===== src/rtl/fm_phase_gen_pkg.sv =====
// Shared constants, FSM state type, operator parameter payload and the
// multiplier lookup for the FM phase generator.
package fm_phase_gen_pkg;

  localparam int unsigned FM_NUM_OPS    = 36;
  localparam int unsigned FM_PHASE_BITS = 19;
  localparam int unsigned FM_OUT_BITS   = 10;

  localparam int unsigned IDX_BITS   = 6;
  localparam int unsigned RAM_DEPTH  = 64;
  localparam int unsigned FNUM_BITS  = 10;
  localparam int unsigned BLOCK_BITS = 3;
  localparam int unsigned MULT_BITS  = 4;
  localparam int unsigned MULX2_BITS = 5;
  localparam int unsigned SHIFT_BITS = 17;
  localparam int unsigned PROD_BITS  = 22;

  typedef enum logic [1:0] {
    ST_INIT,
    ST_IDLE,
    ST_RUN,
    ST_DRAIN
  } state_e;

  typedef struct packed {
    logic [FNUM_BITS-1:0]  fnum;
    logic [BLOCK_BITS-1:0] block;
    logic [MULT_BITS-1:0]  mult;
    logic                  keyon;
  } op_params_t;

  // Twice the frequency multiple selected by the 4-bit multiplier code.
  function automatic logic [MULX2_BITS-1:0] fm_mulx2(input logic [MULT_BITS-1:0] mult);
    logic [MULX2_BITS-1:0] r;
    r = 5'd1;
    case (mult)
      4'd0:  r = 5'd1;
      4'd1:  r = 5'd2;
      4'd2:  r = 5'd4;
      4'd3:  r = 5'd6;
      4'd4:  r = 5'd8;
      4'd5:  r = 5'd10;
      4'd6:  r = 5'd12;
      4'd7:  r = 5'd14;
      4'd8:  r = 5'd16;
      4'd9:  r = 5'd18;
      4'd10: r = 5'd20;
      4'd11: r = 5'd20;
      4'd12: r = 5'd24;
      4'd13: r = 5'd24;
      4'd14: r = 5'd30;
      4'd15: r = 5'd30;
    endcase
    return r;
  endfunction

endpackage


===== src/rtl/fm_phase_gen_inc.sv =====
// Combinational phase increment from fnum/block/mult.
// FM_PHASE_VIBRATO_EN adds the LFO-driven fnum offset ahead of the multiply.
module fm_phase_gen_inc
  import fm_phase_gen_pkg::*;
#(
  parameter int unsigned PHASE_BITS = FM_PHASE_BITS
) (
  input  logic [FNUM_BITS-1:0]  fnum_i,
  input  logic [BLOCK_BITS-1:0] block_i,
  input  logic [MULT_BITS-1:0]  mult_i,
`ifdef FM_PHASE_VIBRATO_EN
  input  logic [2:0]            vib_step_i,
  input  logic                  vib_deep_i,
  input  logic                  vib_en_i,
`endif
  output logic [PHASE_BITS-1:0] inc_o
);

  logic [FNUM_BITS-1:0]  fnum_eff;
  logic [SHIFT_BITS-1:0] fnum_sh;
  logic [PROD_BITS-1:0]  prod;

`ifdef FM_PHASE_VIBRATO_EN
  logic signed [5:0]  vib_hi;
  logic signed [5:0]  vib_stp;
  logic signed [5:0]  vib_prod;
  logic signed [5:0]  vib_ofs;
  logic signed [11:0] fnum_sum;

  // Offset scales with the top 3 fnum bits; shallow depth halves it.
  always_comb begin
    vib_hi   = $signed({3'b000, fnum_i[FNUM_BITS-1 -: 3]});
    vib_stp  = $signed({{3{vib_step_i[2]}}, vib_step_i});
    vib_prod = vib_hi * vib_stp;
    vib_ofs  = vib_deep_i ? vib_prod : (vib_prod >>> 1);
    fnum_sum = $signed({2'b00, fnum_i}) + $signed({{6{vib_ofs[5]}}, vib_ofs});
    if (!vib_en_i) begin
      fnum_eff = fnum_i;
    end else if (fnum_sum < 12'sd0) begin
      fnum_eff = '0;
    end else if (fnum_sum > 12'sd1023) begin
      fnum_eff = '1;
    end else begin
      fnum_eff = fnum_sum[FNUM_BITS-1:0];
    end
  end
`else
  assign fnum_eff = fnum_i;
`endif

  always_comb begin
    fnum_sh = SHIFT_BITS'(fnum_eff) << block_i;
    prod    = PROD_BITS'(fnum_sh) * PROD_BITS'(fm_mulx2(mult_i));
    inc_o   = PHASE_BITS'(prod >> 2);
  end

endmodule


===== src/rtl/fm_phase_gen.sv =====
// FM phase generator: sweeps all operators per sample tick, accumulating
// phase in a 64-entry RAM. FM_PHASE_VIBRATO_EN enables the vibrato ports.
module fm_phase_gen
  import fm_phase_gen_pkg::*;
#(
  parameter int unsigned NUM_OPS    = FM_NUM_OPS,
  parameter int unsigned PHASE_BITS = FM_PHASE_BITS,
  parameter int unsigned OUT_BITS   = FM_OUT_BITS
) (
  input  logic                  clk,
  input  logic                  reset,
  input  logic                  sample_tick,
  output logic                  ready,
  output logic [IDX_BITS-1:0]   op_idx,
  input  logic [FNUM_BITS-1:0]  op_fnum,
  input  logic [BLOCK_BITS-1:0] op_block,
  input  logic [MULT_BITS-1:0]  op_mult,
  input  logic                  op_keyon,
`ifdef FM_PHASE_VIBRATO_EN
  input  logic [2:0]            vib_step,
  input  logic                  vib_deep,
  input  logic                  op_vib,
`endif
  output logic                  out_valid,
  output logic [IDX_BITS-1:0]   out_idx,
  output logic [OUT_BITS-1:0]   out_phase,
  output logic                  sweep_done
);

  state_e                state_q, state_d;
  logic [IDX_BITS-1:0]   cnt_q, cnt_d;
  logic                  ready_q, ready_d;
  logic [IDX_BITS-1:0]   op_idx_q, op_idx_d;
  logic                  vld_d1_q, last_d1_q;
  logic [IDX_BITS-1:0]   idx_d1_q;
  logic [NUM_OPS-1:0]    hist_q, hist_d;
  logic                  out_valid_q, sweep_done_q;
  logic [IDX_BITS-1:0]   out_idx_q;
  logic [OUT_BITS-1:0]   out_phase_q, out_phase_d;
  logic [PHASE_BITS-1:0] ram_q [RAM_DEPTH];

  op_params_t            par;
  logic                  init_we, wr_en, key_edge;
  logic [IDX_BITS-1:0]   wr_addr;
  logic [PHASE_BITS-1:0] wr_data, rd_phase, inc, sum;

  assign par = '{fnum: op_fnum, block: op_block, mult: op_mult, keyon: op_keyon};

  fm_phase_gen_inc #(
    .PHASE_BITS (PHASE_BITS)
  ) u_inc (
    .fnum_i     (par.fnum),
    .block_i    (par.block),
    .mult_i     (par.mult),
`ifdef FM_PHASE_VIBRATO_EN
    .vib_step_i (vib_step),
    .vib_deep_i (vib_deep),
    .vib_en_i   (op_vib),
`endif
    .inc_o      (inc)
  );

  // Sweep control: INIT clears the RAM, RUN issues one operator per clock.
  always_comb begin
    state_d = state_q;
    cnt_d   = cnt_q;
    init_we = 1'b0;
    unique case (state_q)
      ST_INIT: begin
        init_we = 1'b1;
        cnt_d   = cnt_q + 6'd1;
        if (cnt_q == 6'(RAM_DEPTH - 1)) state_d = ST_IDLE;
      end
      ST_IDLE: begin
        if (sample_tick) begin
          state_d = ST_RUN;
          cnt_d   = '0;
        end
      end
      ST_RUN: begin
        cnt_d = cnt_q + 6'd1;
        if (cnt_q == 6'(NUM_OPS - 1)) begin
          state_d = ST_DRAIN;
          cnt_d   = '0;
        end
      end
      ST_DRAIN: begin
        cnt_d = cnt_q + 6'd1;
        if (cnt_q == 6'd1) begin
          state_d = ST_IDLE;
          cnt_d   = '0;
        end
      end
      default: begin
        state_d = ST_INIT;
        cnt_d   = '0;
      end
    endcase
    ready_d  = (state_d == ST_IDLE);
    op_idx_d = (state_d == ST_RUN) ? cnt_d : '0;
  end

  // Second stage: read, add increment (or restart on key-on edge), write back.
  always_comb begin
    rd_phase = ram_q[idx_d1_q];
    key_edge = par.keyon & ~hist_q[idx_d1_q];
    sum      = key_edge ? '0 : (rd_phase + inc);
    hist_d   = hist_q;
    if (vld_d1_q) hist_d[idx_d1_q] = par.keyon;
    wr_en       = init_we | vld_d1_q;
    wr_addr     = init_we ? cnt_q : idx_d1_q;
    wr_data     = init_we ? '0 : sum;
    out_phase_d = vld_d1_q ? sum[PHASE_BITS-1 -: OUT_BITS] : '0;
  end

  always_ff @(posedge clk or posedge reset) begin
    if (reset) begin
      state_q      <= ST_INIT;
      cnt_q        <= '0;
      ready_q      <= 1'b0;
      op_idx_q     <= '0;
      vld_d1_q     <= 1'b0;
      last_d1_q    <= 1'b0;
      idx_d1_q     <= '0;
      hist_q       <= '0;
      out_valid_q  <= 1'b0;
      out_idx_q    <= '0;
      out_phase_q  <= '0;
      sweep_done_q <= 1'b0;
    end else begin
      state_q      <= state_d;
      cnt_q        <= cnt_d;
      ready_q      <= ready_d;
      op_idx_q     <= op_idx_d;
      vld_d1_q     <= (state_q == ST_RUN);
      last_d1_q    <= (state_q == ST_RUN) && (cnt_q == 6'(NUM_OPS - 1));
      idx_d1_q     <= cnt_q;
      hist_q       <= hist_d;
      out_valid_q  <= vld_d1_q;
      out_idx_q    <= vld_d1_q ? idx_d1_q : '0;
      out_phase_q  <= out_phase_d;
      sweep_done_q <= last_d1_q;
    end
  end

  // Phase RAM has no reset; INIT zeroes it after every reset.
  always_ff @(posedge clk) begin
    if (wr_en) ram_q[wr_addr] <= wr_data;
  end

  assign ready      = ready_q;
  assign op_idx     = op_idx_q;
  assign out_valid  = out_valid_q;
  assign out_idx    = out_idx_q;
  assign out_phase  = out_phase_q;
  assign sweep_done = sweep_done_q;

endmodule

===== config.mk =====
export PLATFORM = ihp-sg13g2
export DESIGN_NAME = fm_phase_gen
export DESIGN_NICKNAME = d
export VERILOG_FILES = /design/src/rtl/fm_phase_gen_pkg.sv /design/src/rtl/fm_phase_gen_inc.sv /design/src/rtl/fm_phase_gen.sv
export SDC_FILE = /design/constraint.sdc
export NUM_CORES = 1
export LEC_CHECK = 0
export BUFFER_PORTS_ARGS = -buffer_cell sg13g2_buf_2
export CORE_ASPECT_RATIO = 0.6
export CORE_MARGIN = 20
export CORE_UTILIZATION = 49
export DETAILED_ROUTE_END_ITERATION = 8
export PLACE_DENSITY = 0.66
export SLEW_MARGIN = 20
export SYNTH_ARGS = -nofsm -noshare
export SYNTH_HDL_FRONTEND = slang
export SYNTH_SLANG_ARGS = --single-unit
export TNS_END_PERCENT = 5

===== constraint.sdc =====
create_clock -name clk -period 6.4 [get_ports clk]
set_clock_uncertainty 0.2 [all_clocks]
set_input_delay 1.28 -clock clk [delete_from_list [all_inputs] [get_ports clk]]
set_output_delay 1.28 -clock clk [all_outputs]
set_load 0.05 [all_outputs]

# Word level (Yosys, flattened, before mapping)

Memories as Yosys holds them, arrays and structs flattened.
Index checks and enable logic that the tools add are counted.

Memory bits (writable): 1,216
Logic and storage cells: 57
Output and inout port bits: 25
Bits in read-only memories: 80
Bits in latches: 0
Bits in registers: 77
Memories kept: 2
Input bits: 21

Memory list:

| memory           | words | bits a word | read ports | clocked after memory_dff | write ports | line                   | source |
|---|---|---|---|---|---|---|---|
| ram_q            | 64    | 19          | 1          | 0                        | 1           | fm_phase_gen.sv:40     | `logic [PHASE_BITS-1:0] ram_q [RAM_DEPTH];` |
| (name not given) | 16    | 5           | 1          | 0                        | 0           | fm_phase_gen_pkg.sv:36 | `case (mult)` |

Shift operators: 1
Bitwise operators: 3
Reductions and logical operators: 3
Multiply operators: 1
Equal/unequal tests: 8
Muxes and demuxes: 23
Div/mod/pow operators: 0
Add/sub/neg operators: 2
Magnitude comparators: 2

Operator list:

| operator                                                                             | number |
|---|---|
| 19-bit two-way mux                                                                   | 2 |
| 36-bit bitwise mux                                                                   | 1 |
| 6-bit two-way mux                                                                    | 6 |
| 6-bit one-hot mux with 4 select lines                                                | 1 |
| 17-bit by 5-bit multiplier with 21-bit output                                        | 1 |
| 19-bit adder                                                                         | 1 |
| 10-bit by 3-bit << shifter with 17-bit output                                        | 1 |
| 6-bit == test (second input constant)                                                | 2 |
| 10-bit two-way mux                                                                   | 1 |
| 2-bit two-way mux                                                                    | 4 |
| 2-bit one-hot mux with 4 select lines                                                | 1 |
| 6-bit by 7-bit less-than comparator with 1-bit output (second input constant)        | 1 |
| 6-bit by 1-bit adder with 6-bit output (second input constant)                       | 1 |
| 1-bit binary-select mux with 6-bit select                                            | 1 |
| 1-bit demux with 6-bit select                                                        | 1 |
| 2-bit == test (second input constant)                                                | 3 |
| 6-bit by 1-bit == test with 1-bit output (second input constant)                     | 1 |
| 6-bit by 1-bit greater-or-equal comparator with 1-bit output (second input constant) | 1 |
| 1-bit two-way mux                                                                    | 5 |
| 2-bit by 1-bit == test with 1-bit output (second input constant)                     | 2 |
| 1-bit logical AND                                                                    | 2 |
| 2-bit zero test                                                                      | 1 |
| 1-bit bitwise AND                                                                    | 1 |
| 1-bit inverter                                                                       | 1 |
| 1-bit OR                                                                             | 1 |

# Depth between registers and ports, before layout

Gate-level depths: netlist (run 1).

Word-level depth: 6
Mapped depth: 36
Mapped depth without buffers: 23

# Hierarchy

A second synthesis (run 1) with hierarchy kept.

Cells, all modules: 5,969
Area total of the unflattened synthesis: 121,533.8 um^2

By module, submodules not included:

| module           | times used | sequential area each (um^2) | cells an instance | area each (um^2) |
|---|---|---|---|---|
| fm_phase_gen     | 1          | 63,342.5                    | 5,368             | 114,801.4 |
| fm_phase_gen_inc | 1          | 0.0                         | 601               | 6,732.4 |

# Worst setup path before layout (run 1)

No wires, ideal clock.

Kind: input port to flip-flop
Start: input op_block[1]
End: memory ram_q[0][17] (netlist bit)
Path slack: 1.267 ns
Stages on the path: 33
Buffers on the path: 10
Data arrival time: 4.804 ns
Library setup time: 0.128 ns
Data required time: 6.072 ns
Cell sequence: buf_16 mux4_1 buf_4 mux2_1 buf_4 and2_1 buf_2 xnor2_1 mux2_1 o21ai_1 buf_2 xor2_1 a21o_1 nand4_1 buf_2 a21o_1 buf_2 and3_1 or2_1 buf_2 or2_1 a221oi_1 nand3b_1 a21oi_2 o21ai_1 o21ai_1 a21oi_2 nor2b_1 o21ai_1 xor2_1 buf_8 buf_16 o21ai_1

Longest elaborated chain between the ends: 5

RTL lines:

| item                                          | line                   | source |
|---|---|---|
| start: declaration                            | fm_phase_gen.sv:16     | `input logic [BLOCK_BITS-1:0] op_block,` |
| 10-bit by 3-bit << shifter with 17-bit output | fm_phase_gen_inc.sv:52 | `fnum_sh = SHIFT_BITS'(fnum_eff) << block_i;` |
| 17-bit by 5-bit multiplier with 21-bit output | fm_phase_gen_inc.sv:53 | `prod = PROD_BITS'(fnum_sh) * PROD_BITS'(fm_mulx2(mult_i));` |
| 19-bit adder                                  | fm_phase_gen.sv:107    | `sum = key_edge ? '0 : (rd_phase + inc);` |
| 19-bit two-way mux                            | fm_phase_gen.sv:107    |  |
| 19-bit two-way mux                            | fm_phase_gen.sv:112    | `wr_data = init_we ? '0 : sum;` |
| end: declaration                              | fm_phase_gen.sv:40     |  |

Every way passes these cells.

# Final worst setup path (run 1)

Start: input op_block[1]
End: memory ram_q[61][17] (netlist bit)

Same word-level chain as after synthesis.

==> impl_metrics.toml, run 1 <==
[run_status]
status = "finished with violations"
violations = "fanout limit"

[cts]
postCtsSetupRepairBufs = 0
clock_sinks = 1293
htree_levels = 5
cts-hold-fix-buffers = 0
clk_pin_slew_worst_paths_ns = 0.03
post_cts_resize_count = 0
root_buffer = "buf_16"
clock_latency_ns = 0.44
cts_tree = "built"
ctsLongestPathBuffers = 4
cts_buffers = 211

[pwr]
pwr-share-clk = 0.256
p_int_mw = 19.5
p_sw_frac = 0.327
p_comb_frac = 0.323
p_seq_frac = 0.422
peakVddDrop_v = 0.00791
p_leak_nw = 7150
p_sw_mw = 9.47
powerDensity_mw_per_mm2 = 215

[floorplan]
core_area_mm2 = 0.235
rows = 99
die_area_mm2 = 0.280
dieWidth_um = 669
initial_core_util = 0.495
io_pins = 46
die_h_um = 418
num_tap_cells = 0

[sta]
rsz0062_at_grt = "false"
setup_ws_ns = 0.468
tightest_slew_ns = 0.888
drv_fanout = 1
drv_slew = 0
tns_ns = 0
timing.fmax_mhz = 169
setup_viol = 0
slew_headroom = 0.646
min_period_ns = 5.93
post-route-period-util = 0.927
hold_viol = 0

[synth]
syn_inst = 5836
yosysUniqueCellTypes = 38
syn_avg_cell_area_um2 = 20.0
ys_ff_latch = 1293
netlist_area_mm2 = 0.116
yosysSeqAreaShare = 0.544
synth_ff_type = "dfrbpq_1"
ys_warn_count = 1

[final_layout]
stdcell_area_mm2 = 0.135
final_cell_mix = "1,293 x dfrbpq_1, 1,216 x tiehi, 1,073 x mux2_1, 620 x buf_1, 614 x nand2_1"
area_delta_synth_final_pct = 15.6
final_core_util = 0.572
n_antenna_cell = 0
final_common_cell = "dfrbpq_1"
fin_nets = 7349
layout-drive-gt1-share = 0.0501

[critical_path]
critPathKind = "in -> reg"
cp_num_buf_inv = 7
start_kind = "input port"
slowest_stage = "mux4_1"
crit_arrival_ns = 6.05
cp-end-kind = "flop"
critical-path-top-delay-family = "compound AO/OA/AOI/OAI gates"
worstPathRequired_ns = 6.52
critical_path.max_stage_delay_ns = 0.30
cpMostUsedCell = "o21ai_1"
cp_max_fo = 8

[drt]
vias = 47600
dr.pass1.iters = 5
drcViolationCount = 0
via_per_inst = 6.49
wl_per_cell_um = 39.5
ant_nets = 0
drtIter0Drc = 2507
wl_um = 289000

[placement]
dpl_cell_area_mm2 = 0.125
place_congestion = 0.515
dp_hpwl_um = 221000
dpl_worst_slack_ns = 0.142
port_buffers = 45

[global_route]
grt_usage = 0.130
grt_max_degree = 17
grt_pass1_vias = 49800
grt_pass1_wl_um = 412000
antenna_found_initial = 1
overflow = 0

[min_path]
hp-class = "reg -> reg"

[flow_run]
cap_violations = 0
worst paths after layout:
check                            startpoint            end  slack [ns]  cells past startpoint
worst max-delay path            op_block[1]  ram_q[61][17]        0.47                     30
worst min-delay path              last_d1_q     sweep_done      0.0001                      0
worst max register to register  idx_d1_q[2]  ram_q[61][17]        0.61                     28
worst min register to register    last_d1_q     sweep_done      0.0001                      0
max in group asynchronous             reset      op_idx[4]        3.70                      6
min in group asynchronous             reset     hist_q[12]        1.26                      2
metrics by stage:
stage	total power [mW]	hold slack, ns	cells
6_report	28.9	0.000111	7329
5_1_grt	29.9	0.00569	7329
4_1_cts	28.7	0.00424	7329
3_5_place_dp	21.4	-0.00221	7115
3_3_place_gp	21.3	-0.0117	7115
2_1_floorplan	17.8	-0.0164	7051
synth_stat cells, types with 64 or more instances:
library cell,number,share of area
xnor2_1,84,0.010
nand3_1,115,0.0090
nand4_1,117,0.011
dfrbpq_1,1293,0.54
a221oi_1,64,0.0080
mux2_1,1073,0.17
a21oi_1,155,0.012
buf_2,202,0.016
a22oi_1,490,0.046
nand2_1,614,0.038
nand2b_1,68,0.0053
buf_1,425,0.026
o21ai_1,435,0.034
and2_1,87,0.0068
nor2_1,176,0.011
final cells by class:
| type | instances | area, µm² |
|---|---|---|
| Clock buffer | 214 | 9690 |
| Fill cell | 11900 | 101000 |
| Inverter | 62 | 339 |
| Multi-Input combinational cell | 3788 | 46500 |
| Sequential cell | 1293 | 63300 |
| Tie cell | 1216 | 8830 |
| Timing Repair Buffer | 756 | 5950 |
registers in the layout, summed over array words and instances, names as in the netlist:
name and count:
op_idx 6, out_idx 6, state_q 2, hist_q 36, last_d1_q 1, idx_d1_q 6, out_valid 1, ram_q 1216
cnt_q 6, out_phase 10, sweep_done 1, vld_d1_q 1, ready 1
layer usage:
metal	part of all wire	wire, µm	up-vias	GRT usage
Metal1	-	-	23600	-
Metal4	0.028	8130	66	0.00228
Metal2	0.42	122000	22800	0.250
Metal3	0.54	157000	1140	0.260
Metal5	0.0081	2340	-	0.00322
cell families (layout without fill, tap and decap cells):
group | count (synthesis) | count (layout) | synth area share
other | 1 | 1216 | 0.0000623
AOI/OAI and AO/OA | 1201 | 1201 | 0.106
buffers and inverters | 754 | 1032 | 0.0565
muxes | 1118 | 1118 | 0.182
xor gates and xnor gates | 122 | 122 | 0.0152
and+or+nand+nor | 1347 | 1347 | 0.0964
DFF | 1293 | 1293 | 0.544
worst reg2reg max path, delay by kind of cell (launching register included):
family                 cells  stage delay (ns)
AO/OA/AOI/OAI             15             2.29
AND/OR/NAND/NOR            7             1.55
buffers and inverters      5             1.16
flip-flops                 1             0.28
XOR/XNOR                   1             0.21
power by group through the flow:
stage	combinational [mW]	sequential [mW]	clock [mW]
floorplan	5.60	12.2	0
detailed placement	9.12	12.3	0
global placement	9.02	12.3	0
global route	9.99	12.3	7.68
finish	9.33	12.2	7.39
CTS	9.15	12.2	7.38
(Power assumes the default switching activity.)
==> inputs of run 2 (changes only) <==
--- a/config.mk
+++ b/config.mk
@@ -10,7 +10,8 @@
 export CORE_MARGIN = 20
 export CORE_UTILIZATION = 49
 export DETAILED_ROUTE_END_ITERATION = 8
-export PLACE_DENSITY = 0.66
+export PLACE_DENSITY = 0.69
+export REMOVE_ABC_BUFFERS = 1
 export SLEW_MARGIN = 20
 export SYNTH_ARGS = -nofsm -noshare
 export SYNTH_HDL_FRONTEND = slang
==> constraint.sdc (replaced) <==
create_clock -name clk -period 4.8 [get_ports clk]
set_clock_uncertainty 0.2 [all_clocks]
set_input_delay 0.96 -clock clk [delete_from_list [all_inputs] [get_ports clk]]
set_output_delay 0.96 -clock clk [all_outputs]
set_load 0.05 [all_outputs]
==> run 2 against run 1 <==
Sequential power increased by 34%; non-clock buffer count increased by 514; critical path depth increased by 1; the flow finishes with violations (fanout limit, setup timing); worst setup slack got worse by 0.63 ns; largest cell class unchanged; critical endpoint is now ram_q[8][17]; cell area increased by 5.1%; count of clock-buffer cells in the layout unchanged; sequential share of layout area decreased by 2.3 points; via count increased by 5.9%; total power increased by 45%; cell count increased by 7.0%; highest routed layer unchanged; sequential cell count unchanged; combinational power increased by 69%.
==> impl_metrics.toml, run 2 (synthesized netlist as in run 1, its figures left out) <==
[final_layout]
fin_nets = 7863
n_antenna_cell = 0
layout-drive-gt1-share = 0.0882
largest_register_ffs = 1216
final_common_cell = "dfrbpq_1"
stdcell_area_mm2 = 0.142
area_delta_synth_final_pct = 21.5
layout.cells.non_filler = 7843
largest-register = "ram_q"
final_cell_mix = "1,290 x dfrbpq_1, 1,216 x tiehi, 1,066 x mux2_1, 871 x buf_1, 610 x nand2_1"

[placement]
dp.cells = 7553
dp_hpwl_um = 229000
dpl_worst_slack_ns = -0.570
dpl_cell_area_mm2 = 0.130
place_congestion = 0.530
port_buffers = 45

[floorplan]
die_area_mm2 = 0.280
io_pins = 46
initial_core_util = 0.495
die_h_um = 418
core_area_mm2 = 0.235
rows = 99
dieWidth_um = 669
num_tap_cells = 0

[global_route]
grt_pass1_wl_um = 426000
grt_usage = 0.133
grt_pass1_vias = 52200
overflow = 0
grt_max_degree = 17
antenna_found_initial = 0

[run_status]
status = "finished with violations"
violations = "fanout limit, setup timing"

[critical_path]
critPathKind = "in -> reg"
cp-end-kind = "flop"
critical_path.max_stage_delay_ns = 0.27
cp_max_fo = 8
crit_arrival_ns = 5.05
cpMostUsedCell = "o21ai_1"
worstPathRequired_ns = 4.90
start_kind = "input port"
slowest_stage = "a221oi_1"

[pwr]
powerDensity_mw_per_mm2 = 297
peakVddDrop_v = 0.0146
p_leak_nw = 6860

[drt]
ant_nets = 0
wl_metal3_um = 159000
drtIter0Drc = 3101
via_per_inst = 6.43
vias = 50400
wl_um = 300000
wl_per_cell_um = 38.2
wl_metal2_um = 126000
wl_metal4_um = 10700
dr.pass1.iters = 5
drcViolationCount = 0

[sta]
drv_fanout = 1
hold_viol = 0
rsz0062_at_grt = "true"
post-route-period-util = 1.03
setup_ws_ns = -0.157
setup_viol = 216
timing.fmax_mhz = 202
drv_slew = 0
slew_headroom = 0.605
min_period_ns = 4.96
timing.hold.ws_ns = 0.0628
tightest_slew_ns = 0.989

[cts]
htree_levels = 5
clk_pin_slew_worst_paths_ns = 0.02
root_buffer = "buf_16"
ctsLongestPathBuffers = 4
cts_tree = "built"
clock_latency_ns = 0.44
clock_sinks = 1293
cts_buffers = 211

[min_path]
hp-class = "reg -> reg"

[flow_run]
cap_violations = 0
[run 2: repair_timing]
item                       CTS  global route
setup buffers                3            73
resized for setup           13           182
hold buffers                 1             0
pin swaps                    4           146
cloned                       0             0
setup endpoints to repair  337           579
hold endpoints to repair     1             0
[run 2: path summary, 6_finish.rpt]
check	start	endpoint	slack [ns]	cells past startpoint
min in group asynchronous	reset	op_idx[2]	0.67	2
max in group asynchronous	reset	hist_q[15]	2.89	5
max	op_block[1]	ram_q[8][17]	-0.16	31
max reg2reg	idx_d1_q[1]	ram_q[8][17]	0.06	31
min	cnt_q[4]	idx_d1_q[4]	0.06	0
min reg2reg	cnt_q[4]	idx_d1_q[4]	0.06	0
[run 2: metrics by stage]
stage	TNS, ns	power (mW)	utilization
floorplan	-5310.08	22.5	-
global placement	-125.72	30.8	0.553
detailed placement	-162.54	31.0	0.553
CTS	-0.0154	40.9	0.594
global route	-31.59	43.3	0.601
finish	-11.22	42.0	0.601
[run 2: final cells by class]
type / count / area (µm²)
Clock buffer: 214 / 9690
Sequential cell: 1293 / 63300
Multi-Input combinational cell: 3788 / 46700
Inverter: 62 / 341
Tie cell: 1216 / 8830
Timing Repair Buffer: 1270 / 12600
Fill cell: 11500 / 93800
[run 2: critical path, delay by kind of cell]
| kind | cells | cell delay, ns |
|---|---|---|
| AO/OA/AOI/OAI | 13 | 1.72 |
| XOR/XNOR | 5 | 0.81 |
| buffers and inverters | 8 | 0.78 |
| multiplexers | 2 | 0.41 |
| AND/OR/NAND/NOR | 3 | 0.36 |
[run 2: per-layer routing]
| layer | part of all wire | global-route usage | up-vias |
|---|---|---|---|
| Metal3 | 0.53 | 0.263 | 1664 |
| Metal5 | 0.013 | 0.00540 | - |
| Metal4 | 0.036 | 0.00307 | 121 |
| Metal2 | 0.42 | 0.257 | 24000 |
| Metal1 | - | - | 24600 |
[run 2: where the power goes]
group | switching (mW) | internal (mW) | total (mW)
sequential | 0.381 | 15.9 | 16.3
clock | 3.42 | 6.47 | 9.90
combinational | 9.62 | 6.19 | 15.8
